## src/rtl/flag_branch_unit.sv

```systemverilog
// Condition-code register, branch resolver and program counter.
// Taken branches redirect the PC and hold fetch in flush for FLUSH_CYCLES.
module flag_branch_unit #(
  parameter int unsigned PC_WIDTH     = 16,
  parameter int unsigned PC_STEP      = 1,
  parameter int unsigned RESET_PC     = 0,
  parameter int unsigned FLUSH_CYCLES = 2
) (
  input  logic                clk,
  input  logic                rst_n,
  input  logic [3:0]          flag_in,
  input  logic                flag_we,
  input  logic                pc_en,
  input  logic                br_valid,
  input  logic [3:0]          br_cond,
  input  logic [PC_WIDTH-1:0] br_target,
  output logic                br_ready,
  output logic                br_done,
  output logic                br_taken,
  output logic                flush,
  output logic [PC_WIDTH-1:0] pc,
  output logic [3:0]          flag_q
);

  localparam int unsigned CW =
    (FLUSH_CYCLES > 1) ? $clog2(FLUSH_CYCLES + 1) : 1;

  typedef enum logic {
    S_IDLE,
    S_FLUSH
  } state_t;

  state_t        state;
  logic [CW-1:0] cnt;

  logic [3:0] f;
  logic       s, z, c, v, lt;
  logic       cond_ok;
  logic       accept;

  // Flags written this cycle are forwarded into the condition check
  always_comb begin
    f            = flag_we ? flag_in : flag_q;
    {s, z, c, v} = f;
    lt           = s ^ v;
    cond_ok      = 1'b0;
    unique case (br_cond)
      4'h0: cond_ok = 1'b1;
      4'h1: cond_ok = z;
      4'h2: cond_ok = !z;
      4'h3: cond_ok = lt;
      4'h4: cond_ok = !lt;
      4'h5: cond_ok = z | lt;
      4'h6: cond_ok = !z & !lt;
      4'h7: cond_ok = c;
      4'h8: cond_ok = !c;
      4'h9: cond_ok = s;
      4'hA: cond_ok = !s;
      4'hB: cond_ok = v;
      4'hC: cond_ok = !v;
      4'hD, 4'hE, 4'hF: cond_ok = 1'b0;
    endcase
  end

  assign accept = br_valid & br_ready;

  always_ff @(posedge clk or negedge rst_n) begin
    if (!rst_n) begin
      state    <= S_IDLE;
      cnt      <= '0;
      pc       <= PC_WIDTH'(RESET_PC);
      flag_q   <= 4'b0;
      br_done  <= 1'b0;
      br_taken <= 1'b0;
      flush    <= 1'b0;
      br_ready <= 1'b1;
    end else begin
      if (flag_we)
        flag_q <= flag_in;
      br_done  <= accept;
      br_taken <= accept & cond_ok;
      unique case (state)
        S_IDLE: begin
          if (accept && cond_ok) begin
            pc <= br_target;
            if (FLUSH_CYCLES > 0) begin
              state    <= S_FLUSH;
              cnt      <= CW'(FLUSH_CYCLES);
              flush    <= 1'b1;
              br_ready <= 1'b0;
            end
          end else if (pc_en) begin
            pc <= pc + PC_WIDTH'(PC_STEP);
          end
        end
        S_FLUSH: begin
          if (cnt == CW'(1)) begin
            state    <= S_IDLE;
            flush    <= 1'b0;
            br_ready <= 1'b1;
          end else begin
            cnt <= cnt - CW'(1);
          end
        end
      endcase
    end
  end

endmodule

```

## config.mk

```make
export PLATFORM = ihp-sg13g2
export DESIGN_NAME = flag_branch_unit
export DESIGN_NICKNAME = d
export VERILOG_FILES = /design/src/rtl/flag_branch_unit.sv
export SDC_FILE = /design/constraint.sdc
export NUM_CORES = 1
export LEC_CHECK = 0
export ABC_AREA = 1
export CAP_MARGIN = 20
export CORE_MARGIN = 35
export CORE_UTILIZATION = 50
export CTS_CLUSTER_SIZE = 6
export DETAILED_ROUTE_END_ITERATION = 8
export DONT_BUFFER_PORTS = 1
export GPL_ROUTABILITY_DRIVEN = 0
export PLACE_DENSITY = 0.74
export SYNTH_ARGS = -nofsm -noshare
export SYNTH_HDL_FRONTEND = slang
export SYNTH_SLANG_ARGS = --single-unit
```

## constraint.sdc

```tcl
create_clock -name clk -period 4.5 [get_ports clk]
set_input_delay 0.9 -clock clk [delete_from_list [all_inputs] [get_ports clk]]
set_output_delay 0.9 -clock clk [all_outputs]
set_load 0.01 [all_outputs]
```

==> implementation parameters, run 1 <==
Parameter                              Value

Placement
  Hpwl dp    5270 µm
  Count of buffers from port buffering    0
  Post-Place Worst Slack    1.90 ns

Pwr
  Switching power summed over all nets    244 µW
  VDD IR-drop max    0.00429 V
  Proportion of power drawn by combinational gates    24.4%
  Clk pwr share    11.4%
  Internal power component    564 µW
  Leakage power    0.169 µW
  Fraction of power spent switching nets    30.1%
  Power consumption    808 µW
  Total power density per cell area    278 nW/µm²
  Share of total power in sequential cells    64.2%

Clock network
  Number of buffers inserted for hold repair after clock tree synthesis    0
  Clock buffer depth    2
  Number of H-tree levels    2
  Num CTS Buffers    5
  Latest clock arrival within the worst-skew pair    0.20 ns
  CTS sink cnt    27
  Number of gates given a new drive strength after cts    0
  Clk slew on worst S/H paths    0.05 ns
  Root cell of the clock tree    sg13g2_buf_4
  Number of buffers inserted by post-CTS setup repair    0
  Clock tree from TritonCTS    done

Layout
  Most frequent cells in the layout    sg13g2_o21ai_1, sg13g2_nand2_1, sg13g2_inv_1
  Post-layout net count    239
  Most common cell after layout, fill and taps aside    sg13g2_o21ai_1
  Syn-to-layout area delta    0.0623%
  # diodes    0
  Fraction of layout instances using a drive strength above 1    10.5%

Status
  Status    completed

STA
  Number of max-fanout violations in the final report    0
  Setup WS post-layout    2.06 ns
  Max-slew headroom at the worst pin    89.2%
  Final period utilization    54.1%
  Clock Skews    0.00404 ns
  Count of endpoints failing setup in the final report    0
  Max frequency    0.410 GHz
  Fin Setup TNS    0 ns
  Slew Limit Fails    0
  Endpoints failing hold    0
  Setup repair after global routing missed its margin    false
  Minimum clock period after layout    2.44 ns
  Transition at the pin with the smallest max-transition slack    0.271 ns

Yosys
  Synth Register Bits    27
  Portion of the post-synthesis area used by sequential elements    45.5%
  Post-synthesis average cell area    14.5 µm²
  Number of standard cells after synthesis    201
  Cell variety after synth    25
  Post-synthesis cell area    2910 µm²
  Number of warnings reported in the yosys synthesis log    1
  Post-Syn Nets    230

Critical path
  Crit Path Category    input port to register
  Critical path fanouts, max    8
  Depth of the most critical reg-to-reg path    15
  Arr. time, crit path    2.50 ns
  Crit path launch type    input port
  Data required time of the critical path    4.57 ns
  Worst setup path end    pc[3]$_DFFE_PN0P_
  Start point of the critical path    flag_we
  Crit. End Element    register
  Start of the worst register-to-register path    flag_q[0]$_DFF_PN0_
  Reg2reg setup slack    2.48 ns
  Worst r2r dst    pc[3]$_DFFE_PN0P_

Global routing
  Antenna violations before repair    0
  Largest net degree at the start of global routing    28
  Wire length of the first global-routing pass    9340 µm
  Via count of the first global-routing pass    1255
  Grt ovf    0
  Global-route usage over all layers    4.01%

Die
  Die Y    146 µm
  Core area    5450 µm²
  Full die area    21400 µm²
  Number of primary I/O pins    53
  Initial Util    53.4%
  Site Rows    19
  Num tapcells    0
  Width of the chip    146 µm

Route
  Aggregate routed wire length    6300 µm
  Detailed router's first-iteration violation count    78
  DR pass1 iterations    4
  Post-detailed-route count of antenna-violating nets    0
  Via count    1295
  Detail-routed net length per standard cell    30.2 µm
  Residual DRC    0
  Detailed-route vias per instance    6.20

Min path
  Hold Crit Class    register to register

Run
  Reported max-cap violation count    0
## layout make-up
| type | count | area [µm²] |
|---|---|---|
| fill | 323 | 2540 |
| clock inverter | 1 | 5.44 |
| clock buffer | 5 | 72.6 |
| sequential | 27 | 1320 |
| timing repair buffer | 8 | 58.1 |
| multi-input combinational | 137 | 1260 |
| inverter | 31 | 187 |
## per-stage QoR
step                instance area (µm²)  hold slack [ns]  util, %  std cells
floorplan                          2910            0.235        -        201
detailed placement                 2830            0.253     52.0        203
global route                       2910            0.284     53.4        209
finish                             2910            0.268     53.4        209
CTS                                2910            0.268     53.4        209
global placement                   2830            0.252     52.0        203
## how the worst min path moves through the flow
stage / cells after the start / end / startpoint
floorplan: 1 / br_done$_DFF_PN0_ / br_ready$_DFFE_PN1P_
global placement: 1 / br_done$_DFF_PN0_ / br_ready$_DFFE_PN1P_
detailed placement: 1 / br_done$_DFF_PN0_ / br_ready$_DFFE_PN1P_
CTS: 1 / br_done$_DFF_PN0_ / br_ready$_DFFE_PN1P_
global route: 1 / br_done$_DFF_PN0_ / br_ready$_DFFE_PN1P_
finish: 1 / br_done$_DFF_PN0_ / br_ready$_DFFE_PN1P_
## critical path, cell delays in order
cell and delay [ns]:
sg13g2_o21ai_1 0.18, sg13g2_xor2_1 0.23, sg13g2_nand2b_1 0.10, sg13g2_nand2_1 0.04
sg13g2_a21oi_1 0.06, sg13g2_nand2_1 0.05, sg13g2_nand2_2 0.10, sg13g2_inv_8 0.04
sg13g2_nand2_2 0.10, sg13g2_nand2_2 0.12, sg13g2_buf_1 0.18, sg13g2_buf_1 0.24
sg13g2_nand2_2 0.09, sg13g2_o21ai_1 0.04
## cells in the mapped netlist
cell	number	area [µm²]
sg13g2_o21ai_1	33	299
sg13g2_inv_8	1	18.1
sg13g2_nor3_2	3	49.0
sg13g2_inv_1	29	158
sg13g2_nor3_1	1	9.07
sg13g2_nand2_1	32	232
sg13g2_nand4_1	3	32.7
sg13g2_nand3_1	8	72.6
sg13g2_mux2_1	2	36.3
sg13g2_buf_2	2	18.1
sg13g2_nand2_2	11	120
sg13g2_xnor2_1	3	43.5
sg13g2_nand2b_1	7	63.5
sg13g2_and2_1	1	9.07
sg13g2_inv_4	1	10.9
sg13g2_buf_16	1	45.4
sg13g2_a21o_1	1	12.7
sg13g2_nor2_1	14	102
sg13g2_xor2_1	2	29.0
sg13g2_a22oi_1	1	10.8
sg13g2_a21oi_1	13	118
sg13g2_a21oi_2	1	14.5
sg13g2_dfrbpq_1	27	1320
sg13g2_nor2b_1	1	9.07
sg13g2_buf_8	3	70.8
## power by group through the flow
stage                     combinational, µW  sequential (µW)  clock [µW]
after floorplan                         190              499           0
after global placement                  184              524           0
after detailed placement                196              527           0
after CTS                               197              523        96.4
after global routing                    222              529         103
final                                   197              519        92.0
## flip-flops by register name, indices dropped and copies added, names as in the netlist
name,flops
br_ready,1
state,1
br_done,1
cnt,2
pc,16
br_taken,1
flush,1
flag_q,4
## metal layers
metal	global-route usage [%]	routed length [µm]
Metal5	0	0
Metal4	0	162
Metal3	6.41	2760
Metal2	9.99	3380
## cells by family (layout without fill, tap and decap cells)
| logic type | Yosys count | in the layout | synth area share, % |
|---|---|---|---|
| muxes | 2 | 2 | 1.25 |
| DFF | 27 | 27 | 45.5 |
| xor gates and xnor gates | 5 | 5 | 2.50 |
| AOI/OAI and AO/OA | 49 | 49 | 15.7 |
| and+or+nand+nor | 81 | 81 | 24.0 |
| buffers and inverters | 37 | 45 | 11.0 |
(Power assumes the default switching activity.)
==> run 2: changes to the inputs <==
- ABC_AREA: 1 -> 0
- clock period: 4.5 -> 2.25 ns (I/O delays scaled with it)
==> run 2 against run 1 <==
Sequential power rose by 100%. Register-to-register slack got worse by 1.9 ns. Wire length rose by 6.6%. Global-route usage rose by 0.12 points. Clock skew fell by 0.00079 ns. Core utilization rose by 1.3 points. Hold slack improved by 0.0098 ns. Clock power rose by 100%. Final cell count fell by 6.7%. Largest power group unchanged. Count of clock-buffer cells in the layout did not move. Die area rose by 1.4%. Sequential share of layout area fell by 1.6 points.
==> implementation parameters, run 2 <==
Parameter                              Value

Layout
  Leading registers by flop count    pc x16, flag_q x4, cnt x2 (unchanged)
  Post-layout net count    225 (was 239)
  Register name with the most flops    pc (unchanged)
  Most common cell after layout, fill and taps aside    sg13g2_dfrbpq_1 (was sg13g2_o21ai_1)
  Final non-filler cell total    195 (was 209)
  Flip-flop count of the largest register, all copies and words added    16 (unchanged)
  Post-route cell area    3020 µm² (was 2910 µm²)
  # diodes    0 (unchanged)
  Syn-to-layout area delta    1.09% (was 0.0623%)
  Fraction of layout instances using a drive strength above 1    4.62% (was 10.5%)
  Most frequent cells in the layout    sg13g2_dfrbpq_1, sg13g2_nand3_1, sg13g2_inv_1, sg13g2_o21ai_1, sg13g2_buf_1 (was sg13g2_o21ai_1, sg13g2_nand2_1, sg13g2_inv_1)

Yosys
  Cell type contributing the most total cell area after synthesis    sg13g2_dfrbpq_1 (unchanged)
  Portion of the post-synthesis area used by sequential elements    44.3% (was 45.5%)
  Post-synthesis cell area    2980 µm² (was 2910 µm²)
  Prevailing post-synth register cell    sg13g2_dfrbpq_1 (unchanged)
  Top-area cell type share of the netlist area    44.3% (was 45.5%)
  Top post-synthesis cells by area    sg13g2_dfrbpq_1, sg13g2_nand3_1, sg13g2_mux2_1 (was sg13g2_dfrbpq_1, sg13g2_o21ai_1, sg13g2_nand2_1)
  Post-Syn Nets    216 (was 230)
  Number of warnings reported in the yosys synthesis log    1 (unchanged)
  Number of standard cells after synthesis    187 (was 201)
  Cell variety after synth    32 (was 25)
  Top cells by instance count after synthesis    sg13g2_dfrbpq_1, sg13g2_nand3_1, sg13g2_o21ai_1 (was sg13g2_o21ai_1, sg13g2_nand2_1, sg13g2_inv_1)
  Post-synthesis average cell area    16.0 µm² (was 14.5 µm²)
  Most frequently used cell type in the post-synthesis netlist    sg13g2_dfrbpq_1 (was sg13g2_o21ai_1)
  Synth Register Bits    27 (unchanged)

Clock network
  Clock buffer depth    2 (unchanged)
  Clock tree from TritonCTS    done (unchanged)
  Number of gates given a new drive strength after cts    0 (unchanged)
  Root cell of the clock tree    sg13g2_buf_4 (unchanged)
  Num CTS Buffers    5 (unchanged)
  Number of buffers inserted by post-CTS setup repair    0 (unchanged)
  Clk slew on worst S/H paths    0.05 ns (about the same)
  Latest clock arrival within the worst-skew pair    0.20 ns (about the same)
  Number of H-tree levels    2 (unchanged)
  Number of buffers inserted for hold repair after clock tree synthesis    0 (unchanged)
  CTS sink cnt    27 (unchanged)

Critical path
  Data required time of the critical path    2.34 ns (was 4.57 ns)
  Critical path fanouts, max    8 (unchanged)
  Crit path launch type    register (was input port)
  Arr. time, crit path    1.80 ns (was 2.50 ns)
  Crit. End Element    register (unchanged)
  Crit Path Category    register to register (was input port to register)

Die
  Initial Util    54.1% (was 53.4%)
  Number of primary I/O pins    53 (unchanged)
  Die Y    147 µm (was 146 µm)
  Full die area    21700 µm² (was 21400 µm²)
  Core area    5520 µm² (was 5450 µm²)
  Site Rows    19 (unchanged)
  Num tapcells    0 (unchanged)
  Width of the chip    147 µm (was 146 µm)

STA
  Endpoints failing hold    0 (unchanged)
  Minimum clock period after layout    1.71 ns
  Fin Setup TNS    0 ns (unchanged)
  Max-slew headroom at the worst pin    89.9% (was 89.2%)
  Clock Skews    0.00325 ns (was 0.00404 ns)
  Transition at the pin with the smallest max-transition slack    0.253 ns (was 0.271 ns)
  Worst hold margin    0.278 ns (was 0.268 ns)
  Setup repair after global routing missed its margin    false (unchanged)
  Slew Limit Fails    0 (unchanged)
  Count of endpoints failing setup in the final report    0 (unchanged)
  Final period utilization    76.1%
  Number of max-fanout violations in the final report    0 (unchanged)
  Max frequency    0.584 GHz

Placement
  Hpwl dp    5520 µm (was 5270 µm)
  Cell count after placement    189 (was 203)
  Count of buffers from port buffering    0 (unchanged)
  Area post-placement    2940 µm² (was 2830 µm²)

Route
  DR pass1 iterations    4 (unchanged)
  Routed wire length on Metal3    2980 µm (was 2760 µm)
  Detail-routed net length per standard cell    34.4 µm (was 30.2 µm)
  Residual DRC    0 (unchanged)
  Detailed-route vias per instance    6.87 (was 6.20)
  Post-detailed-route count of antenna-violating nets    0 (unchanged)
  Top layer used by detailed routing    Metal4 (unchanged)
  Aggregate routed wire length    6720 µm (was 6300 µm)
  Via count    1340 (was 1295)
  Detailed router's first-iteration violation count    87 (was 78)
  Routed length on Metal2    3680 µm (was 3380 µm)
  Routed wire length on Metal4    53 µm (was 162 µm)

Global routing
  Via count of the first global-routing pass    1353 (was 1255)
  Antenna violations before repair    0 (unchanged)
  Wire length of the first global-routing pass    9900 µm (was 9340 µm)
  Global-route usage over all layers    4.13% (was 4.01%)
  Largest net degree at the start of global routing    28 (unchanged)
  Grt ovf    0 (unchanged)

Pwr
  Leakage power    0.170 µW (was 0.169 µW)
  Total power density per cell area    556 nW/µm² (was 278 nW/µm²)
  VDD IR-drop max    0.00464 V (was 0.00429 V)

Status
  Status    completed (unchanged)

Min path
  Hold Crit Class    register to register (unchanged)

Run
  Reported max-cap violation count    0 (unchanged)
run 2: cell count changes after synthesis, moves of 5 or more:
| cell | previous run | this run |
|---|---|---|
| sg13g2_a21oi_1 | 13 | 5 |
| sg13g2_a22oi_1 | 1 | 13 |
| sg13g2_inv_1 | 29 | 16 |
| sg13g2_mux2_1 | 2 | 9 |
| sg13g2_nand2_1 | 32 | 7 |
| sg13g2_nand2_2 | 11 | 0 |
| sg13g2_nand2b_1 | 7 | 2 |
| sg13g2_nand3_1 | 8 | 20 |
| sg13g2_nor2_1 | 14 | 8 |
| sg13g2_nor2b_1 | 1 | 13 |
| sg13g2_o21ai_1 | 33 | 17 |
| sg13g2_or4_1 | 0 | 7 |
run 2: cell families after synthesis:
group	count (synthesis)	share of synthesized area (%)
buf+inv	29	8.09
mux	11	7.42
compound gates	41	14.2
simple gates	76	24.5
flops	27	44.3
xor+xnor	3	1.46
run 2: worst paths after layout:
check	from	to	slack (ns)	depth (start not counted)
worst min register to register	br_ready$_DFFE_PN1P_	br_done$_DFF_PN0_	0.28	1
worst min-delay path	br_ready$_DFFE_PN1P_	br_done$_DFF_PN0_	0.28	1
min in group asynchronous	rst_n	cnt[1]$_DFFE_PN0P_	0.35	0
worst max-delay path	flag_q[0]$_DFF_PN0_	pc[10]$_DFFE_PN0P_	0.54	9
max in group asynchronous	rst_n	pc[5]$_DFFE_PN0P_	1.88	0
worst max register to register	flag_q[0]$_DFF_PN0_	pc[10]$_DFFE_PN0P_	0.54	9
run 2: stage by stage:
| step | total power (µW) | utilization, % | setup WS [ns] |
|---|---|---|---|
| after floorplan | 1380 | - | 0.547 |
| after global routing | 1780 | 54.7 | 0.396 |
| after detailed placement | 1510 | 53.3 | 0.356 |
| after CTS | 1690 | 54.7 | 0.524 |
| after global placement | 1480 | 53.3 | 0.404 |
| final | 1680 | 54.7 | 0.538 |
run 2: critical path, cell delays in order (launching register included):
cell and delay (ns):
sg13g2_dfrbpq_1 0.24, sg13g2_xnor2_1 0.14, sg13g2_a22oi_1 0.10, sg13g2_mux2_1 0.18, sg13g2_a221oi_1 0.21, sg13g2_or2_1 0.24, sg13g2_inv_2 0.10, sg13g2_buf_1 0.15
sg13g2_and3_1 0.12, sg13g2_or3_1 0.13
run 2: power by group:
group | switching [µW] | internal, µW | total (µW)
registers | 175 | 887 | 1060
logic | 245 | 188 | 433
clock network | 100 | 83.5 | 184
total | 520 | 1160 | 1680
run 2: final cells by class:
cell class	instances	area [µm²]
clock buffers	5	72.6
multi-input cells	131	1420
inverters	17	94.3
flip-flops and latches	27	1320
clock inverters	1	5.44
fillers	314	2500
repair buffers	14	102
run 2: layer usage:
metal,vias to the layer above,track usage (%)
Metal3,12,6.72
Metal1,703,-
Metal4,0,0
Metal2,625,10.2
Metal5,-,0
==> run 3: changes to the inputs <==
- clock period: 2.25 -> 1.6 ns (I/O delays scaled with it)
==> run 3 against run 2 <==
First-iteration DRC count grew 56%. Via count grew 5.2%. Count of clock-buffer cells in the layout is the same. Critical endpoint is now pc[9]$_DFFE_PN0P_.
==> implementation parameters, run 3 (synthesis results as in run 2) <==
Parameter                              Value

Status
  Status    completed (unchanged)

Placement
  Count of buffers from port buffering    0 (unchanged)
  Cell count after placement    199 (was 189)
  Hpwl dp    5620 µm (was 5520 µm)

Global routing
  Wire length of the first global-routing pass    9920 µm (was 9900 µm)
  Via count of the first global-routing pass    1393 (was 1353)
  Antenna violations before repair    0 (unchanged)
  Largest net degree at the start of global routing    28 (unchanged)
  Global-route usage over all layers    4.14% (was 4.13%)
  Grt ovf    0 (unchanged)

Pwr
  Leakage power    0.164 µW (was 0.170 µW)
  VDD IR-drop max    0.00722 V (was 0.00464 V)
  Total power density per cell area    766 nW/µm² (was 556 nW/µm²)

STA
  Clock Skews    0.00492 ns (was 0.00325 ns)
  Transition at the pin with the smallest max-transition slack    0.252 ns (was 0.253 ns)
  Endpoints failing hold    0 (unchanged)
  Max-slew headroom at the worst pin    90.0% (was 89.9%)
  Slew Limit Fails    0 (unchanged)
  Count of endpoints failing setup in the final report    0 (unchanged)
  Number of max-fanout violations in the final report    0 (unchanged)
  Setup repair after global routing missed its margin    false (unchanged)
  Minimum clock period after layout    1.47 ns (was 1.71 ns)
  Fin Setup TNS    0 ns (unchanged)
  Max frequency    0.680 GHz (was 0.584 GHz)
  Final period utilization    91.9% (was 76.1%)

Clock network
  Clock tree from TritonCTS    done (unchanged)
  Clock buffer depth    2 (unchanged)
  CTS sink cnt    27 (unchanged)
  Root cell of the clock tree    sg13g2_buf_4 (unchanged)
  Number of buffers inserted by post-CTS setup repair    0 (unchanged)
  Number of H-tree levels    2 (unchanged)
  Num CTS Buffers    5 (unchanged)
  Clk slew on worst S/H paths    0.05 ns (about the same)
  Latest clock arrival within the worst-skew pair    0.20 ns (about the same)

Die
  Full die area    21700 µm² (unchanged)
  Site Rows    19 (unchanged)
  Number of primary I/O pins    53 (unchanged)
  Width of the chip    147 µm (unchanged)
  Num tapcells    0 (unchanged)
  Initial Util    54.1% (unchanged)
  Core area    5520 µm² (unchanged)
  Die Y    147 µm (unchanged)

Layout
  Fraction of layout instances using a drive strength above 1    6.83% (was 4.62%)
  Final core utilization    56.4% (was 54.7%)
  Leading registers by flop count    pc x16, flag_q x4, cnt x2 (unchanged)
  Final non-filler cell total    205 (was 195)
  Most frequent cells in the layout    sg13g2_dfrbpq_1, sg13g2_nand3_1, sg13g2_buf_1 (was sg13g2_dfrbpq_1, sg13g2_nand3_1, sg13g2_inv_1, sg13g2_o21ai_1, sg13g2_buf_1)
  Post-layout net count    235 (was 225)
  # diodes    0 (unchanged)
  Syn-to-layout area delta    4.32% (was 1.09%)
  Register name with the most flops    pc (unchanged)
  Flip-flop count of the largest register, all copies and words added    16 (unchanged)
  Most common cell after layout, fill and taps aside    sg13g2_dfrbpq_1 (unchanged)

Route
  Routed length on Metal2    3590 µm (was 3680 µm)
  Routed wire length on Metal3    3080 µm (was 2980 µm)
  DR pass1 iterations    4 (unchanged)
  Post-detailed-route count of antenna-violating nets    0 (unchanged)
  Detailed router's first-iteration violation count    136 (was 87)
  Detailed-route vias per instance    6.88 (was 6.87)
  Detail-routed net length per standard cell    33.1 µm (was 34.4 µm)
  Aggregate routed wire length    6790 µm (was 6720 µm)
  Residual DRC    0 (unchanged)
  Via count    1410 (was 1340)
  Routed wire length on Metal4    114 µm (was 53 µm)

Critical path
  Crit Path Category    register to register (unchanged)
  Crit path launch type    register (unchanged)
  Critical path fanouts, max    7 (was 8)
  Worst path max stage delay    0.21 ns (was 0.24 ns)
  Highest-delay cell along the critical path    sg13g2_dfrbpq_1 (unchanged)
  Cells along the critical path    xnor2_1, mux2_1, o21ai_1, a221oi_1, or2_1, inv_2, buf_8, buf_1, nand2_1, a221oi_1 (was xnor2_1, a22oi_1, mux2_1, a221oi_1, or2_1, inv_2, buf_1, and3_1, or3_1)
  Data required time of the critical path    1.65 ns (was 2.34 ns)
  Crit. End Element    register (unchanged)
  Cell class contributing the biggest share of worst-path delay    compound AO/OA/AOI/OAI gates (was simple AND/OR/NAND/NOR gates)
  Buffers & Inverters on Critical Path    3 (was 2)
  Critical Path Most Common Cell    sg13g2_a221oi_1
  Arr. time, crit path    1.52 ns (was 1.80 ns)

Run
  Reported max-cap violation count    0 (unchanged)

Min path
  Hold Crit Class    input port to asynchronous set/reset pin (was register to register)
run 3: cell count changes in the layout (fill, tap and decap cells not counted), sizes merged:
cell | before | now
buf | 19 | 29
run 3: worst paths after layout:
path / start / endpoint / slack, ns / cells after the start
setup / recovery: flag_q[0]$_DFF_PN0_ / pc[9]$_DFFE_PN0P_ / 0.13 / 10
min in group clk: br_valid / br_done$_DFF_PN0_ / 0.24 / 1
max in group asynchronous: rst_n / pc[2]$_DFFE_PN0P_ / 1.35 / 0
hold / removal: rst_n / cnt[0]$_DFFE_PN0P_ / 0.22 / 0
setup reg to reg: flag_q[0]$_DFF_PN0_ / pc[9]$_DFFE_PN0P_ / 0.13 / 10
hold reg to reg: br_ready$_DFFE_PN1P_ / br_done$_DFF_PN0_ / 0.28 / 1
run 3: routing by layer:
| metal | vias up | GRT usage (%) | share of wire [%] |
|---|---|---|---|
| Metal4 | 0 | 0 | 1.7 |
| Metal3 | 26 | 6.93 | 45 |
| Metal1 | 719 | - | - |
| Metal2 | 665 | 9.95 | 53 |
| Metal5 | - | 0 | 0 |
run 3: where the power goes:
group,switching [µW],internal [µW],total (µW)
clock network,144,118,261
logic,353,287,641
registers,234,1250,1480
run 3: what timing repair did:
item	in CTS	in global routing
setup endpoints to repair	0	1
hold endpoints to repair	0	0
hold buffers	0	0
gates resized for setup	0	1
run 3: cell type report:
class / instances / area [µm²]
Clock buffer: 5 / 72.6
Clock inverter: 1 / 5.44
Fill cell: 320 / 2400
Inverter: 17 / 94.3
Multi-Input combinational cell: 131 / 1420
Sequential cell: 27 / 1320
Timing Repair Buffer: 24 / 196
run 3: metrics by stage:
stage	power, µW	setup slack, ns	cell area [µm²]	hold slack [ns]
after floorplan	1940	0.0268	2980	0.237
after global placement	2110	0.0801	3030	0.267
after detailed placement	2150	-0.0206	3030	0.263
after CTS	2410	0.117	3110	0.226
after global routing	2520	0.00354	3110	0.215
final	2380	0.130	3110	0.223
